<file path="src/rtl/fb_readout_pkg.sv">
// Shared types and constants for the framebuffer readout DMA.
package fb_readout_pkg;

  typedef enum logic [1:0] {
    IDLE   = 2'd0,
    REQ    = 2'd1,
    DRAIN  = 2'd2,
    FINISH = 2'd3
  } state_e;

  localparam logic [3:0]  WB_SEL_ALL          = 4'hF;
  localparam logic [31:0] FB_BASE_DEFAULT     = 32'h2000_0000;
  localparam int          TIMEOUT_CYC_DEFAULT = 255;

  // Word-aligned bus address of a byte pointer inside the framebuffer window.
  function automatic logic [31:0] word_addr(input logic [31:0] fb_base,
                                            input logic [31:0] byte_ptr);
    return fb_base | {byte_ptr[31:2], 2'b00};
  endfunction

endpackage

</file>
<file path="src/rtl/fb_byte_unpack.sv">
// Holds the last fetched 32-bit word and selects one little-endian byte lane.
module fb_byte_unpack (
  input  logic        clk,
  input  logic        rst_n,
  input  logic        load_i,
  input  logic [31:0] word_i,
  input  logic [1:0]  lane_i,
  output logic [7:0]  byte_o
);

  logic [31:0] word_q;
  logic [31:0] word_d;

  // Replace the buffered word only when a bus read completes.
  always_comb begin
    if (load_i) begin
      word_d = word_i;
    end else begin
      word_d = word_q;
    end
  end

  // Word buffer register.
  always_ff @(posedge clk) begin
    if (!rst_n) begin
      word_q <= 32'h0000_0000;
    end else begin
      word_q <= word_d;
    end
  end

  // Lane 0 is the lowest byte address (little-endian).
  always_comb begin
    case (lane_i)
      2'd0:    byte_o = word_q[7:0];
      2'd1:    byte_o = word_q[15:8];
      2'd2:    byte_o = word_q[23:16];
      2'd3:    byte_o = word_q[31:24];
      default: byte_o = 8'h00;
    endcase
  end

endmodule

</file>
<file path="src/rtl/fb_readout_dma.sv">
// Framebuffer readout DMA: Wishbone classic single-read master that streams a
// byte range out of the framebuffer as an 8-bit valid/ready stream.
// Optional feature macro: FB_RD_TIMEOUT_EN (abort a read after TIMEOUT_CYC
// cycles without ack, raising err).
module fb_readout_dma
  import fb_readout_pkg::*;
#(
  parameter logic [31:0] FB_BASE     = FB_BASE_DEFAULT,
  parameter int          LEN_W       = 16,
  parameter int          TIMEOUT_CYC = TIMEOUT_CYC_DEFAULT
) (
  input  logic             clk,
  input  logic             rst_n,
  input  logic             start,
  input  logic [LEN_W-1:0] base,
  input  logic [LEN_W-1:0] len,
  output logic             busy,
  output logic             done,
  output logic [LEN_W-1:0] bytes_read,
  output logic             err,
  output logic             wbm_cyc_o,
  output logic             wbm_stb_o,
  output logic             wbm_we_o,
  output logic [3:0]       wbm_sel_o,
  output logic [31:0]      wbm_adr_o,
  input  logic [31:0]      wbm_dat_i,
  input  logic             wbm_ack_i,
  output logic             out_valid,
  input  logic             out_ready,
  output logic [7:0]       out_data,
  output logic             out_last
);

  state_e           state_q, state_d;
  logic [LEN_W-1:0] ptr_q, ptr_d;
  logic [LEN_W-1:0] remain_q, remain_d;
  logic [LEN_W-1:0] bytes_q, bytes_d;
  logic             done_q, done_d;
  logic             err_q, err_d;
  logic             fire_s;
  logic             load_s;
  logic             tmo_hit_s;
  logic [7:0]       lane_byte_s;

  assign fire_s = (state_q == DRAIN) && out_ready;
  assign load_s = (state_q == REQ) && wbm_ack_i;

`ifdef FB_RD_TIMEOUT_EN
  logic [15:0] tmo_q, tmo_d;

  // Count ack-less REQ cycles; held at zero elsewhere so every REQ entry starts fresh.
  always_comb begin
    if ((state_q == REQ) && !wbm_ack_i) begin
      tmo_d = tmo_q + 16'd1;
    end else begin
      tmo_d = 16'd0;
    end
  end

  // Timeout counter register.
  always_ff @(posedge clk) begin
    if (!rst_n) begin
      tmo_q <= 16'd0;
    end else begin
      tmo_q <= tmo_d;
    end
  end

  assign tmo_hit_s = (state_q == REQ) && !wbm_ack_i && (tmo_q == 16'(TIMEOUT_CYC - 1));
`else
  // Without the timeout REQ waits for ack indefinitely.
  logic unused_tmo_cfg_s;
  assign unused_tmo_cfg_s = ^TIMEOUT_CYC;
  assign tmo_hit_s        = 1'b0;
`endif

  fb_byte_unpack u_unpack (
    .clk    (clk),
    .rst_n  (rst_n),
    .load_i (load_s),
    .word_i (wbm_dat_i),
    .lane_i (ptr_q[1:0]),
    .byte_o (lane_byte_s)
  );

  // State and datapath registers.
  always_ff @(posedge clk) begin
    if (!rst_n) begin
      state_q  <= IDLE;
      ptr_q    <= '0;
      remain_q <= '0;
      bytes_q  <= '0;
      done_q   <= 1'b0;
      err_q    <= 1'b0;
    end else begin
      state_q  <= state_d;
      ptr_q    <= ptr_d;
      remain_q <= remain_d;
      bytes_q  <= bytes_d;
      done_q   <= done_d;
      err_q    <= err_d;
    end
  end

  // Next-state logic.
  always_comb begin
    state_d = state_q;
    case (state_q)
      IDLE: begin
        if (start) begin
          state_d = (len == '0) ? FINISH : REQ;
        end else begin
          state_d = IDLE;
        end
      end
      REQ: begin
        if (wbm_ack_i) begin
          state_d = DRAIN;
        end else if (tmo_hit_s) begin
          state_d = IDLE;
        end else begin
          state_d = REQ;
        end
      end
      DRAIN: begin
        if (!fire_s) begin
          state_d = DRAIN;
        end else if (remain_q == LEN_W'(1)) begin
          state_d = FINISH;
        end else if (ptr_q[1:0] == 2'b11) begin
          // Next pointer crosses into a new word.
          state_d = REQ;
        end else begin
          state_d = DRAIN;
        end
      end
      FINISH:  state_d = IDLE;
      default: state_d = IDLE;
    endcase
  end

  // Pointer, byte counters and status flags.
  always_comb begin
    ptr_d    = ptr_q;
    remain_d = remain_q;
    bytes_d  = bytes_q;
    done_d   = done_q;
    err_d    = err_q;
    case (state_q)
      IDLE: begin
        if (start) begin
          ptr_d    = base;
          remain_d = len;
          bytes_d  = '0;
          done_d   = 1'b0;
          err_d    = 1'b0;
        end else begin
          ptr_d    = ptr_q;
        end
      end
      REQ: begin
        if (tmo_hit_s) begin
          err_d  = 1'b1;
          done_d = 1'b1;
        end else begin
          err_d  = err_q;
        end
      end
      DRAIN: begin
        if (fire_s) begin
          ptr_d    = ptr_q + LEN_W'(1);
          remain_d = remain_q - LEN_W'(1);
          bytes_d  = bytes_q + LEN_W'(1);
        end else begin
          ptr_d    = ptr_q;
        end
      end
      FINISH:  done_d = 1'b1;
      default: done_d = done_q;
    endcase
  end

  // Outputs decoded from the registered state; address and data read 0 when idle.
  always_comb begin
    busy       = (state_q != IDLE);
    done       = done_q;
    err        = err_q;
    bytes_read = bytes_q;
    wbm_cyc_o  = (state_q == REQ);
    wbm_stb_o  = (state_q == REQ);
    wbm_we_o   = 1'b0;
    wbm_sel_o  = WB_SEL_ALL;
    out_valid  = (state_q == DRAIN);
    out_last   = (state_q == DRAIN) && (remain_q == LEN_W'(1));
    if (state_q == REQ) begin
      wbm_adr_o = word_addr(FB_BASE, 32'(ptr_q));
    end else begin
      wbm_adr_o = 32'h0000_0000;
    end
    if (state_q == DRAIN) begin
      out_data = lane_byte_s;
    end else begin
      out_data = 8'h00;
    end
  end

endmodule

</file>
<file path="config.mk">
export PLATFORM = asap7
export DESIGN_NAME = fb_readout_dma
export DESIGN_NICKNAME = d
export VERILOG_FILES = /design/src/rtl/fb_readout_pkg.sv /design/src/rtl/fb_byte_unpack.sv /design/src/rtl/fb_readout_dma.sv
export SDC_FILE = /design/constraint.sdc
export NUM_CORES = 1
export LEC_CHECK = 0
export ABC_AREA = 1
export BUFFER_PORTS_ARGS = -buffer_cell BUFx2_ASAP7_75t_R
export CAP_MARGIN = 15
export CORE_ASPECT_RATIO = 0.75
export CORE_UTILIZATION = 55
export CORNER = BC
export DETAILED_ROUTE_END_ITERATION = 6
export PLACE_DENSITY = 0.82
export RECOVER_POWER = 25
export SLEW_MARGIN = 20
export SYNTH_ARGS = -nofsm -noshare
export SYNTH_HDL_FRONTEND = slang
export SYNTH_SLANG_ARGS = --single-unit
</file>
<file path="constraint.sdc">
# times in ps, capacitances in fF
create_clock -name clk -period 280 [get_ports clk]
set_input_delay 14 -clock clk [delete_from_list [all_inputs] [get_ports clk]]
set_output_delay 14 -clock clk [all_outputs]
set_load 1 [all_outputs]
</file>
==> results.ini, run 1 <==
[logic_synthesis]
ys_ff_latch=83
yosysWarnings=1
synth_cell_types=36
syn-mean-instance-area_um2=0.118
postSynthCellCount=623
syn_area_um2=73.5
yosysSeqAreaShare_pct=32.9

[power_and_ir_drop]
power-per-cell-area_nw_per_um2=13200
intPower_uw=853
p_leak_uw=0.0555
pwr-share-clk_pct=31.1
seq_power_share_pct=42.9
ir_drop_v=0.00449
p_sw_share_pct=29.4
power_uw=1210
power_switching_uw=356
p_comb_share_pct=26.1

[critical_path]
critical_path_required_ps=328
crit_start=state_q[1]$_SDFF_PN0_
crit_path_start_kind=register
r2r_end=ptr_q[3]$_SDFFE_PN0P_
critical_path_arrival_ps=312
r2r_slack_ps=16
endpoint_kind=register
timing.rr.start=state_q[1]$_SDFF_PN0_
path_max_fanout=30
crit_type=reg -> reg
reg2reg_depth=7

[global_route]
grt_usage_pct=11.3
grt_pass1_vias=5952
grt_max_degree=61
overflow=0
grt_first_pass_wirelength_um=2710

[clock_network]
path_clk_slew_ps=19
cts_setup_buffers=0
cts_sinks=83
cts_max_path_buffers=2
clkLatencyLatePin_ps=49
postCtsResizedCells=0
root_buffer=BUFx4
cts_tree=done
cts_buffers=9
cts_htree_levels=3

[timing]
tns_ps=0
grt_setup_unrepaired=no
worst_slew_pin_slew_ps=142
max_freq_ghz=3.79
period_minus_slack_ps=264
clock_skew_ps=3.28
drv_slew=0
setup_viol=0
relSlewSlack_pct=55.6
fin_crit_sh_pct=94.3
hold_viol_final=0

[die]
core-area_um2=129
die_x_um=15.3
dieArea_um2=184
initial_core_util_pct=56.9
die_h_um=12.0
placementRows=36
ios=137

[placed_design]
gp_routability_congestion=0.588
port-buffer-count=113
hpwl_um=1190

[worst_hold_path]
min_path_type=in -> reg
min_path_cells=5
hp-start=len[11]
worst_hold_path.endpoint=remain_q[11]$_SDFFE_PN0P_

[detailed_routing]
routed_via_density=6.88
drt_pre_antenna_iters=3
via_count=6253
wl_per_cell_um=1.89
drt-total-wl_um=1720
ant_nets=0
drcViolationCount=0
drtIter0Drc=109

[layout]
fillers=627
layout_commonest_cell=BUFx2
layout_common_cells=229 x BUFx2, 83 x DFFHQNx1, 76 x INVx1
antennaDiodeCount=0
area_growth_syn_to_layout_pct=24.9
drive_gt1_share_pct=44.9
fin_nets=901

[job]
max_cap_violations=0

[run_status]
status=finished, final reports clean

kinds of logic after synthesis:
family | after synthesis | share of synthesized area (%)
simple gates | 172 | 22.1
buf+inv | 139 | 11.0
other cells | 2 | 0.119
flops | 83 | 32.9
xor+xnor | 4 | 0.873
compound gates | 223 | 32.9
critical path, cell delays in order, from the launching register on:
cell	delay, ps
DFFHQNx1	62
NOR2x2	39
NAND2x2	34
NAND2x2	11
BUFx3	38
OA211x2	46
AO21x1	16
AND2x2	14
worst max-delay path by stage:
stage	slack, ps	cells after the start	endpoint
2_1_floorplan	80	9	bytes_read[15]$_SDFFE_PN0P_
5_1_grt	6	7	ptr_q[3]$_SDFFE_PN0P_
3_3_place_gp	14	7	ptr_q[3]$_SDFFE_PN0P_
4_1_cts	14	7	ptr_q[3]$_SDFFE_PN0P_
3_5_place_dp	11	7	ptr_q[3]$_SDFFE_PN0P_
6_report	16	7	ptr_q[3]$_SDFFE_PN0P_
metal layers:
layer	vias to the layer above	global-route usage (%)	routed length, um
M7	-	0	0
M6	0	0	0
M3	402	21.0	782
M1	2463	-	-
M5	0	4.01	81
M2	3305	25.5	621
M4	83	5.35	230
power by group through the flow:
stage	clock network, uW	registers [uW]	logic (uW)
global route	390	520	328
finish	376	519	315
detailed placement	0	535	276
floorplan	0	530	240
global placement	0	534	274
CTS	377	518	307
state kept, by name (all words and copies together), names as in the netlist:
signal	count
bytes_read	16
done	1
ptr_q	16
remain_q	16
state_q	2
u_unpack.word_q	32
cell type report:
cell class / count / area [um^2] / share of cell area [%]
well taps: 72 / 2.10 / 2.29
flip-flops and latches: 83 / 24.2 / 26.4
inverters: 78 / 3.46 / 3.76
multi-input cells: 399 / 41.1 / 44.8
clock inverters: 1 / 0.0729 / 0.0794
repair buffers: 238 / 17.6 / 19.1
tie cells: 23 / 1.01 / 1.10
clock buffers: 15 / 2.29 / 2.49
stage by stage:
stage                     instance area (um^2)  util (%)  setup slack (ps)  instances  hold WS [ps]
after floorplan                           74.4         -              80.1        644          18.6
after global placement                    81.2      62.9              14.1        780          31.1
after detailed placement                  81.2      62.9              11.2        780          31.2
after CTS                                 90.8      70.3              14.0        895         0.221
after global routing                      91.8      71.1              6.35        909         0.437
final                                     91.8      71.1              16.0        909          2.25
cells in the mapped netlist, drive strengths merged:
master,count,area [um^2]
OR2,1,0.0875
AO32,4,0.467
NOR2,47,4.17
AND3,25,2.19
NOR3,5,0.802
XNOR2,2,0.321
AOI22,2,0.292
AO21,52,4.55
OR3,1,0.0875
AO22,9,1.18
OAI22,11,1.60
OR4,5,0.510
NAND3,7,1.12
INV,78,3.46
DFFHQN,83,24.2
OA211,25,2.92
AND4,1,0.102
TIEHI,1,0.0437
OA21,70,7.14
AND2,16,1.40
XOR2,2,0.321
NAND2,63,5.69
AOI21,35,4.08
OR5,1,0.117
AO221,1,0.146
AOI221,1,0.204
TIELO,1,0.0437
BUF,61,4.64
OAI21,11,1.28
AOI211,2,0.350
timing repair:
item | 4_1_cts | 5_1_grt
endpoints found under the setup margin | 0 | 0
hold endpoints to repair | 57 | 14
hold buffers | 99 | 14
Note: power is estimated with default switching activity, not from simulation.
==> run 2: changes to the inputs <==
- CORE_MARGIN: unset -> 1.5
==> run 2 against run 1 <==
Net effect: clock skew down 0.30 ps; highest routed layer unchanged; core utilization shrank 1.6 points; via count shrank 2.2%; flip-flop and latch count stayed put; register-to-register slack is essentially flat; global-route usage decreased by 1.4 points; setup slack got worse by 0.88 ps; first-iteration DRC count up 28%.
==> results.ini, run 2 (synthesis results as in run 1) <==
[clock_network]
clkLatencyLatePin_ps=47  ; was 49 ps
path_clk_slew_ps=17  ; was 19 ps
cts_max_path_buffers=2  ; unchanged
hold_buffers=96  ; was 99
cts_sinks=83  ; unchanged
root_buffer=BUFx4  ; unchanged
cts_setup_buffers=0  ; unchanged
cts_buffers=9  ; unchanged
postCtsResizedCells=0  ; unchanged
cts_tree=done  ; unchanged
cts_htree_levels=3  ; unchanged

[placed_design]
port-buffer-count=113  ; unchanged
pre_cts_ws_ps=15.1  ; was 11.2 ps
gp_routability_congestion=0.582  ; was 0.588
hpwl_um=1270  ; was 1190 um
dpl_cell_area_um2=81.2  ; about the same

[detailed_routing]
wl_per_cell_um=1.95  ; was 1.89 um
drt_pre_antenna_iters=4  ; was 3
ant_nets=0  ; unchanged
maxUsedRoutingLayer=M5  ; unchanged
routed-wl-m4_um=209  ; was 230 um
route.m3.wl_um=779  ; was 782 um
drtIter0Drc=140  ; was 109
wl_m2_um=666  ; was 621 um
routed_via_density=6.86  ; was 6.88
drt-total-wl_um=1740  ; was 1720 um
drcViolationCount=0  ; unchanged
via_count=6116  ; was 6253

[critical_path]
path_buf_inv=2  ; was 1
critical_path_arrival_ps=311  ; was 312 ps
cpMostUsedCell=NAND2x2  ; unchanged
crit_slowest_cell=OA211x2  ; was DFFHQNx1
endpoint_kind=register  ; unchanged
crit_path_start_kind=register  ; unchanged
path_cells=INVx3 -> NOR2x2 -> NAND2x2 -> NAND2x2 -> BUFx3 -> OA211x2 -> AO21x1 -> AND2x2  ; was NOR2x2 -> NAND2x2 -> NAND2x2 -> BUFx3 -> OA211x2 -> AO21x1 -> AND2x2
path_max_fanout=30  ; unchanged
max_stage_delay_ps=47  ; was 62 ps
crit_type=reg -> reg  ; unchanged
r2r_slack_ps=15  ; was 16 ps
critical_path_required_ps=326  ; was 328 ps
crit_family=simple AND/OR/NAND/NOR gates  ; unchanged

[timing]
whs_ps=1.88  ; was 2.25 ps
hold_viol_final=0  ; unchanged
drv_slew=0  ; unchanged
max_freq_ghz=3.78  ; was 3.79 GHz
period_minus_slack_ps=265  ; was 264 ps
setup_slack_ps=15.2  ; was 16.0 ps
clock_skew_ps=2.97  ; was 3.28 ps
tns_ps=0  ; unchanged
relSlewSlack_pct=53.7  ; was 55.6%
fin_crit_sh_pct=94.6  ; was 94.3%
setup_viol=0  ; unchanged
grt_setup_unrepaired=no  ; unchanged
worst_slew_pin_slew_ps=148  ; was 142 ps

[layout]
area_growth_syn_to_layout_pct=22.1  ; was 24.9%
layout_common_cells=213 x BUFx2, 83 x DFFHQNx1, 76 x INVx1  ; was 229 x BUFx2, 83 x DFFHQNx1, 76 x INVx1
largest_reg_flops=32  ; unchanged
antennaDiodeCount=0  ; unchanged
drive_gt1_share_pct=43.7  ; was 44.9%
fin_area_um2=89.8  ; was 91.8 um^2
largest_register=u_unpack.word_q  ; unchanged
fin_nets=884  ; was 901
layout_commonest_cell=BUFx2  ; unchanged

[die]
ios=137  ; unchanged
dieArea_um2=213  ; was 184 um^2
placementRows=36  ; unchanged
die_x_um=16.3  ; was 15.3 um
core-area_um2=129  ; unchanged
initial_core_util_pct=56.9  ; unchanged
die_h_um=13.0  ; was 12.0 um

[global_route]
grt_pass1_vias=5728  ; was 5952
overflow=0  ; unchanged
grt_usage_pct=9.96  ; was 11.3%
grt_first_pass_wirelength_um=2760  ; was 2710 um
grt_max_degree=61  ; unchanged

[worst_hold_path]
min_path_type=in -> reg  ; unchanged

[power_and_ir_drop]
ir_drop_v=0.00420  ; was 0.00449 V
pwr-share-clk_pct=25.2  ; was 31.1%
intPower_uw=764  ; was 853 uW
power_uw=1110  ; was 1210 uW
power_switching_uw=342  ; was 356 uW
p_comb_share_pct=28.0  ; was 26.1%
p_leak_uw=0.0538  ; was 0.0555 uW
p_sw_share_pct=30.9  ; was 29.4%
power-per-cell-area_nw_per_um2=12300  ; was 13200 nW/um^2
seq_power_share_pct=46.9  ; was 42.9%

[job]
max_cap_violations=0  ; unchanged

[run_status]
status=finished, final reports clean  ; unchanged

[run 2: cell count changes in the layout (fill, tap and decap cells not counted)]
| cell | previous run | this run |
|---|---|---|
| BUFx6f | 1 | 0 |
| BUFx2 | 229 | 213 |
| BUFx24 | 2 | 0 |
| BUFx4f | 1 | 2 |
[run 2: tightest hold or removal path, cell delays in order]
cell,delay (ps)
BUFx2,12
AO21x1,14
OA211x2,21
[run 2: cell type report]
cell class | count | area, um^2
tie | 23 | 1.01
inverter | 78 | 3.46
tap | 72 | 2.10
timing repair buffer | 221 | 16.3
multi-input combinational | 399 | 41.1
sequential | 83 | 24.2
clock inverter | 1 | 0.0729
clock buffer | 14 | 1.53
fill | 640 | 39.4
[run 2: through the flow]
stage,cells,utilization [%]
after global routing,891,69.5
after CTS,891,69.5
after floorplan,644,-
final,891,69.5
after detailed placement,780,62.9
after global placement,780,62.9
[run 2: path summary, 6_finish.rpt]
kind / startpoint / endpoint / depth (start not counted)
hold reg to reg: bytes_read[15]$_SDFFE_PN0P_ / bytes_read[15]$_SDFFE_PN0P_ / 2
hold / removal: base[1] / ptr_q[1]$_SDFFE_PN0P_ / 3
setup / recovery: state_q[0]$_SDFF_PN0_ / ptr_q[3]$_SDFFE_PN0P_ / 8
setup reg to reg: state_q[0]$_SDFF_PN0_ / ptr_q[3]$_SDFFE_PN0P_ / 8
[run 2: metal layers]
metal | track usage, % | vias up
M4 | 3.60 | 85
M5 | 3.16 | 0
M6 | 0 | 0
M3 | 18.7 | 431
M2 | 23.2 | 3172
M7 | 0 | -
M1 | - | 2428
[run 2: power groups by stage]
stage | registers (uW) | clock network, uW | logic (uW)
after floorplan | 530 | 0 | 240
after global placement | 534 | 0 | 274
after detailed placement | 534 | 0 | 278
after CTS | 518 | 280 | 308
after global routing | 520 | 292 | 324
final | 518 | 278 | 310
==> run 3: changes to the inputs <==
- PLACE_DENSITY: 0.82 -> unset
- PLACE_DENSITY_LB_ADDON: unset -> 0.12
==> run 3 against run 2 <==
Net effect: register-to-register slack improved by 30 ps; fmax increased by 12%; setup slack better by 28 ps; largest power group unchanged; cell count grew 0.45%; first-iteration DRC count down 13%; sequential power is essentially flat; non-clock buffer count up 4; total power rose by 12%; flip-flop and latch count is the same; combinational power is essentially flat; global-route usage shrank 0.091 points; clock skew grew 0.10 ps.
==> results.ini, run 3 (synthesis results as in run 1) <==
[clock_network]
cts_max_path_buffers=2  ; unchanged
postCtsResizedCells=0  ; unchanged
clkLatencyLatePin_ps=48  ; was 47 ps
path_clk_slew_ps=19  ; was 17 ps
cts_buffers=9  ; unchanged
root_buffer=BUFx4  ; unchanged
cts_setup_buffers=0  ; unchanged
cts_tree=done  ; unchanged
cts_htree_levels=3  ; unchanged
cts_sinks=83  ; unchanged

[detailed_routing]
routed_via_density=6.85  ; was 6.86
drtIter0Drc=122  ; was 140
via_count=6127  ; was 6116
drt_pre_antenna_iters=4  ; unchanged
drt-total-wl_um=1710  ; was 1740 um
ant_nets=0  ; unchanged
drcViolationCount=0  ; unchanged
wl_per_cell_um=1.91  ; was 1.95 um
wl_m2_um=685  ; was 666 um
routed-wl-m4_um=207  ; was 209 um
route.m3.wl_um=743  ; was 779 um

[die]
initial_core_util_pct=56.9  ; unchanged
core-area_um2=129  ; unchanged
die_x_um=16.3  ; unchanged
dieArea_um2=213  ; unchanged
placementRows=36  ; unchanged
ios=137  ; unchanged
die_h_um=13.0  ; unchanged

[global_route]
m4_usage_pct=3.10  ; was 3.60%
use_m2_pct=23.9  ; was 23.2%
grt_usage_pct=9.87  ; was 9.96%
grt_max_degree=61  ; unchanged
m3_usage_pct=18.2  ; was 18.7%
grt_first_pass_wirelength_um=2730  ; was 2760 um
overflow=0  ; unchanged
grt_pass1_vias=5781  ; was 5728
grt_busiest_layer=M2  ; unchanged

[timing]
period_minus_slack_ps=237  ; was 265 ps
hold_viol_final=0  ; unchanged
relSlewSlack_pct=64.4  ; was 53.7%
grt_setup_unrepaired=no  ; unchanged
drv_slew=0  ; unchanged
fin_crit_sh_pct=84.7  ; was 94.6%
setup_viol=0  ; unchanged
max_freq_ghz=4.21  ; was 3.78 GHz
tns_ps=0  ; unchanged
setup_slack_ps=42.7  ; was 15.2 ps
worst_slew_pin_slew_ps=114  ; was 148 ps
clock_skew_ps=3.07  ; was 2.97 ps

[placed_design]
port-buffer-count=113  ; unchanged
hpwl_um=1230  ; was 1270 um
pre_cts_ws_ps=42.5  ; was 15.1 ps
gp_routability_congestion=0.569  ; was 0.582
placed_cells=781  ; was 780
dpl_cell_area_um2=81.3  ; was 81.2 um^2

[power_and_ir_drop]
p_sw_share_pct=28.3  ; was 30.9%
p_leak_uw=0.0552  ; was 0.0538 uW
ir_drop_v=0.00402  ; was 0.00420 V
power-per-cell-area_nw_per_um2=13600  ; was 12300 nW/um^2
intPower_uw=887  ; was 764 uW
seq_power_share_pct=41.8  ; was 46.9%
p_comb_share_pct=25.0  ; was 28.0%
pwr-share-clk_pct=33.2  ; was 25.2%
power_switching_uw=350  ; was 342 uW

[layout]
largest_reg_flops=32  ; unchanged
layout_common_cells=214 x BUFx2, 83 x DFFHQNx1, 76 x INVx1  ; was 213 x BUFx2, 83 x DFFHQNx1, 76 x INVx1
area_growth_syn_to_layout_pct=24.0  ; was 22.1%
antennaDiodeCount=0  ; unchanged
drive_gt1_share_pct=44.0  ; was 43.7%
fin_area_um2=91.1  ; was 89.8 um^2
layout_commonest_cell=BUFx2  ; unchanged
fin_nets=888  ; was 884
stdcell_count=895  ; was 891
largest_register=u_unpack.word_q  ; unchanged

[critical_path]
r2r_slack_ps=45  ; was 15 ps
path_buf_inv=3  ; was 2
crit_slowest_cell=DFFHQNx1  ; was OA211x2
timing.rr.start=state_q[0]$_SDFF_PN0_  ; unchanged
endpoint_kind=output pin  ; was register
crit_family=buffers and inverters  ; was simple AND/OR/NAND/NOR gates
crit_path_start_kind=register  ; unchanged
path_max_fanout=43  ; was 30
critical_path_arrival_ps=223  ; was 311 ps
crit_start=state_q[0]$_SDFF_PN0_  ; unchanged
max_stage_delay_ps=45  ; was 47 ps
critical_path_required_ps=266  ; was 326 ps
crit_type=reg -> out  ; was reg -> reg
path_cells=INVx3 -> NOR2x2 -> BUFx3 -> AND2x2 -> BUFx2  ; was INVx3 -> NOR2x2 -> NAND2x2 -> NAND2x2 -> BUFx3 -> OA211x2 -> AO21x1 -> AND2x2

[worst_hold_path]
hp-start=len[13]  ; was base[1]
min_path_type=in -> reg  ; unchanged

[job]
max_cap_violations=0  ; unchanged

[run_status]
status=finished, final reports clean  ; unchanged

-- run 3: cell count changes in the layout (fill, tap and decap cells not counted) --
cell | previous run | this run
BUFx24 | 0 | 2
BUFx2 | 213 | 214
BUFx6f | 0 | 1
INVx3 | 2 | 1
BUFx12 | 1 | 3
BUFx4f | 2 | 1
-- run 3: power by group through the flow --
stage	logic, uW	clock network [uW]	registers [uW]
floorplan	240	0	530
global placement	275	0	534
detailed placement	277	0	534
CTS	307	414	518
global route	324	422	519
finish	309	410	518
-- run 3: area by class of cell --
| type | instances | area, um^2 |
|---|---|---|
| clock buffer | 15 | 2.61 |
| fill | 716 | 38.0 |
| inverter | 78 | 3.46 |
| multi-input combinational | 399 | 41.1 |
| sequential | 83 | 24.2 |
| tap | 72 | 2.10 |
| tie | 23 | 1.01 |
| timing repair buffer | 225 | 16.6 |
-- run 3: worst min-delay path, stage by stage --
cell and delay [ps]:
BUFx2 10, BUFx2 13, AND2x2 13, AOI21x1 6, AOI21x1 6
-- run 3: path summary, 6_finish.rpt --
check                                 to  cells after the start
max                             out_last                      5
min            remain_q[13]$_SDFFE_PN0P_                      5
max reg2reg        ptr_q[3]$_SDFFE_PN0P_                      8
min reg2reg  bytes_read[15]$_SDFFE_PN0P_                      2
-- run 3: what timing repair did --
item                                    in CTS  in global routing
endpoints found under the setup margin       0                  0
hold buffers                                98                  1
endpoints found under the hold margin       58                  1
-- run 3: routing by layer --
metal	share of wire, %	vias up
M7	0	-
M6	0	0
M4	12	73
M1	-	2436
M3	43	420
M5	4.5	0
M2	40	3198
-- run 3: metrics by stage --
| stage | power, uW | util, % | hold WS, ps |
|---|---|---|---|
| floorplan | 770 | - | 18.6 |
| global placement | 808 | 63.0 | 31.1 |
| detailed placement | 812 | 63.0 | 31.1 |
| CTS | 1240 | 70.5 | 0.182 |
| global route | 1270 | 70.6 | 0.676 |
| finish | 1240 | 70.6 | 2.12 |
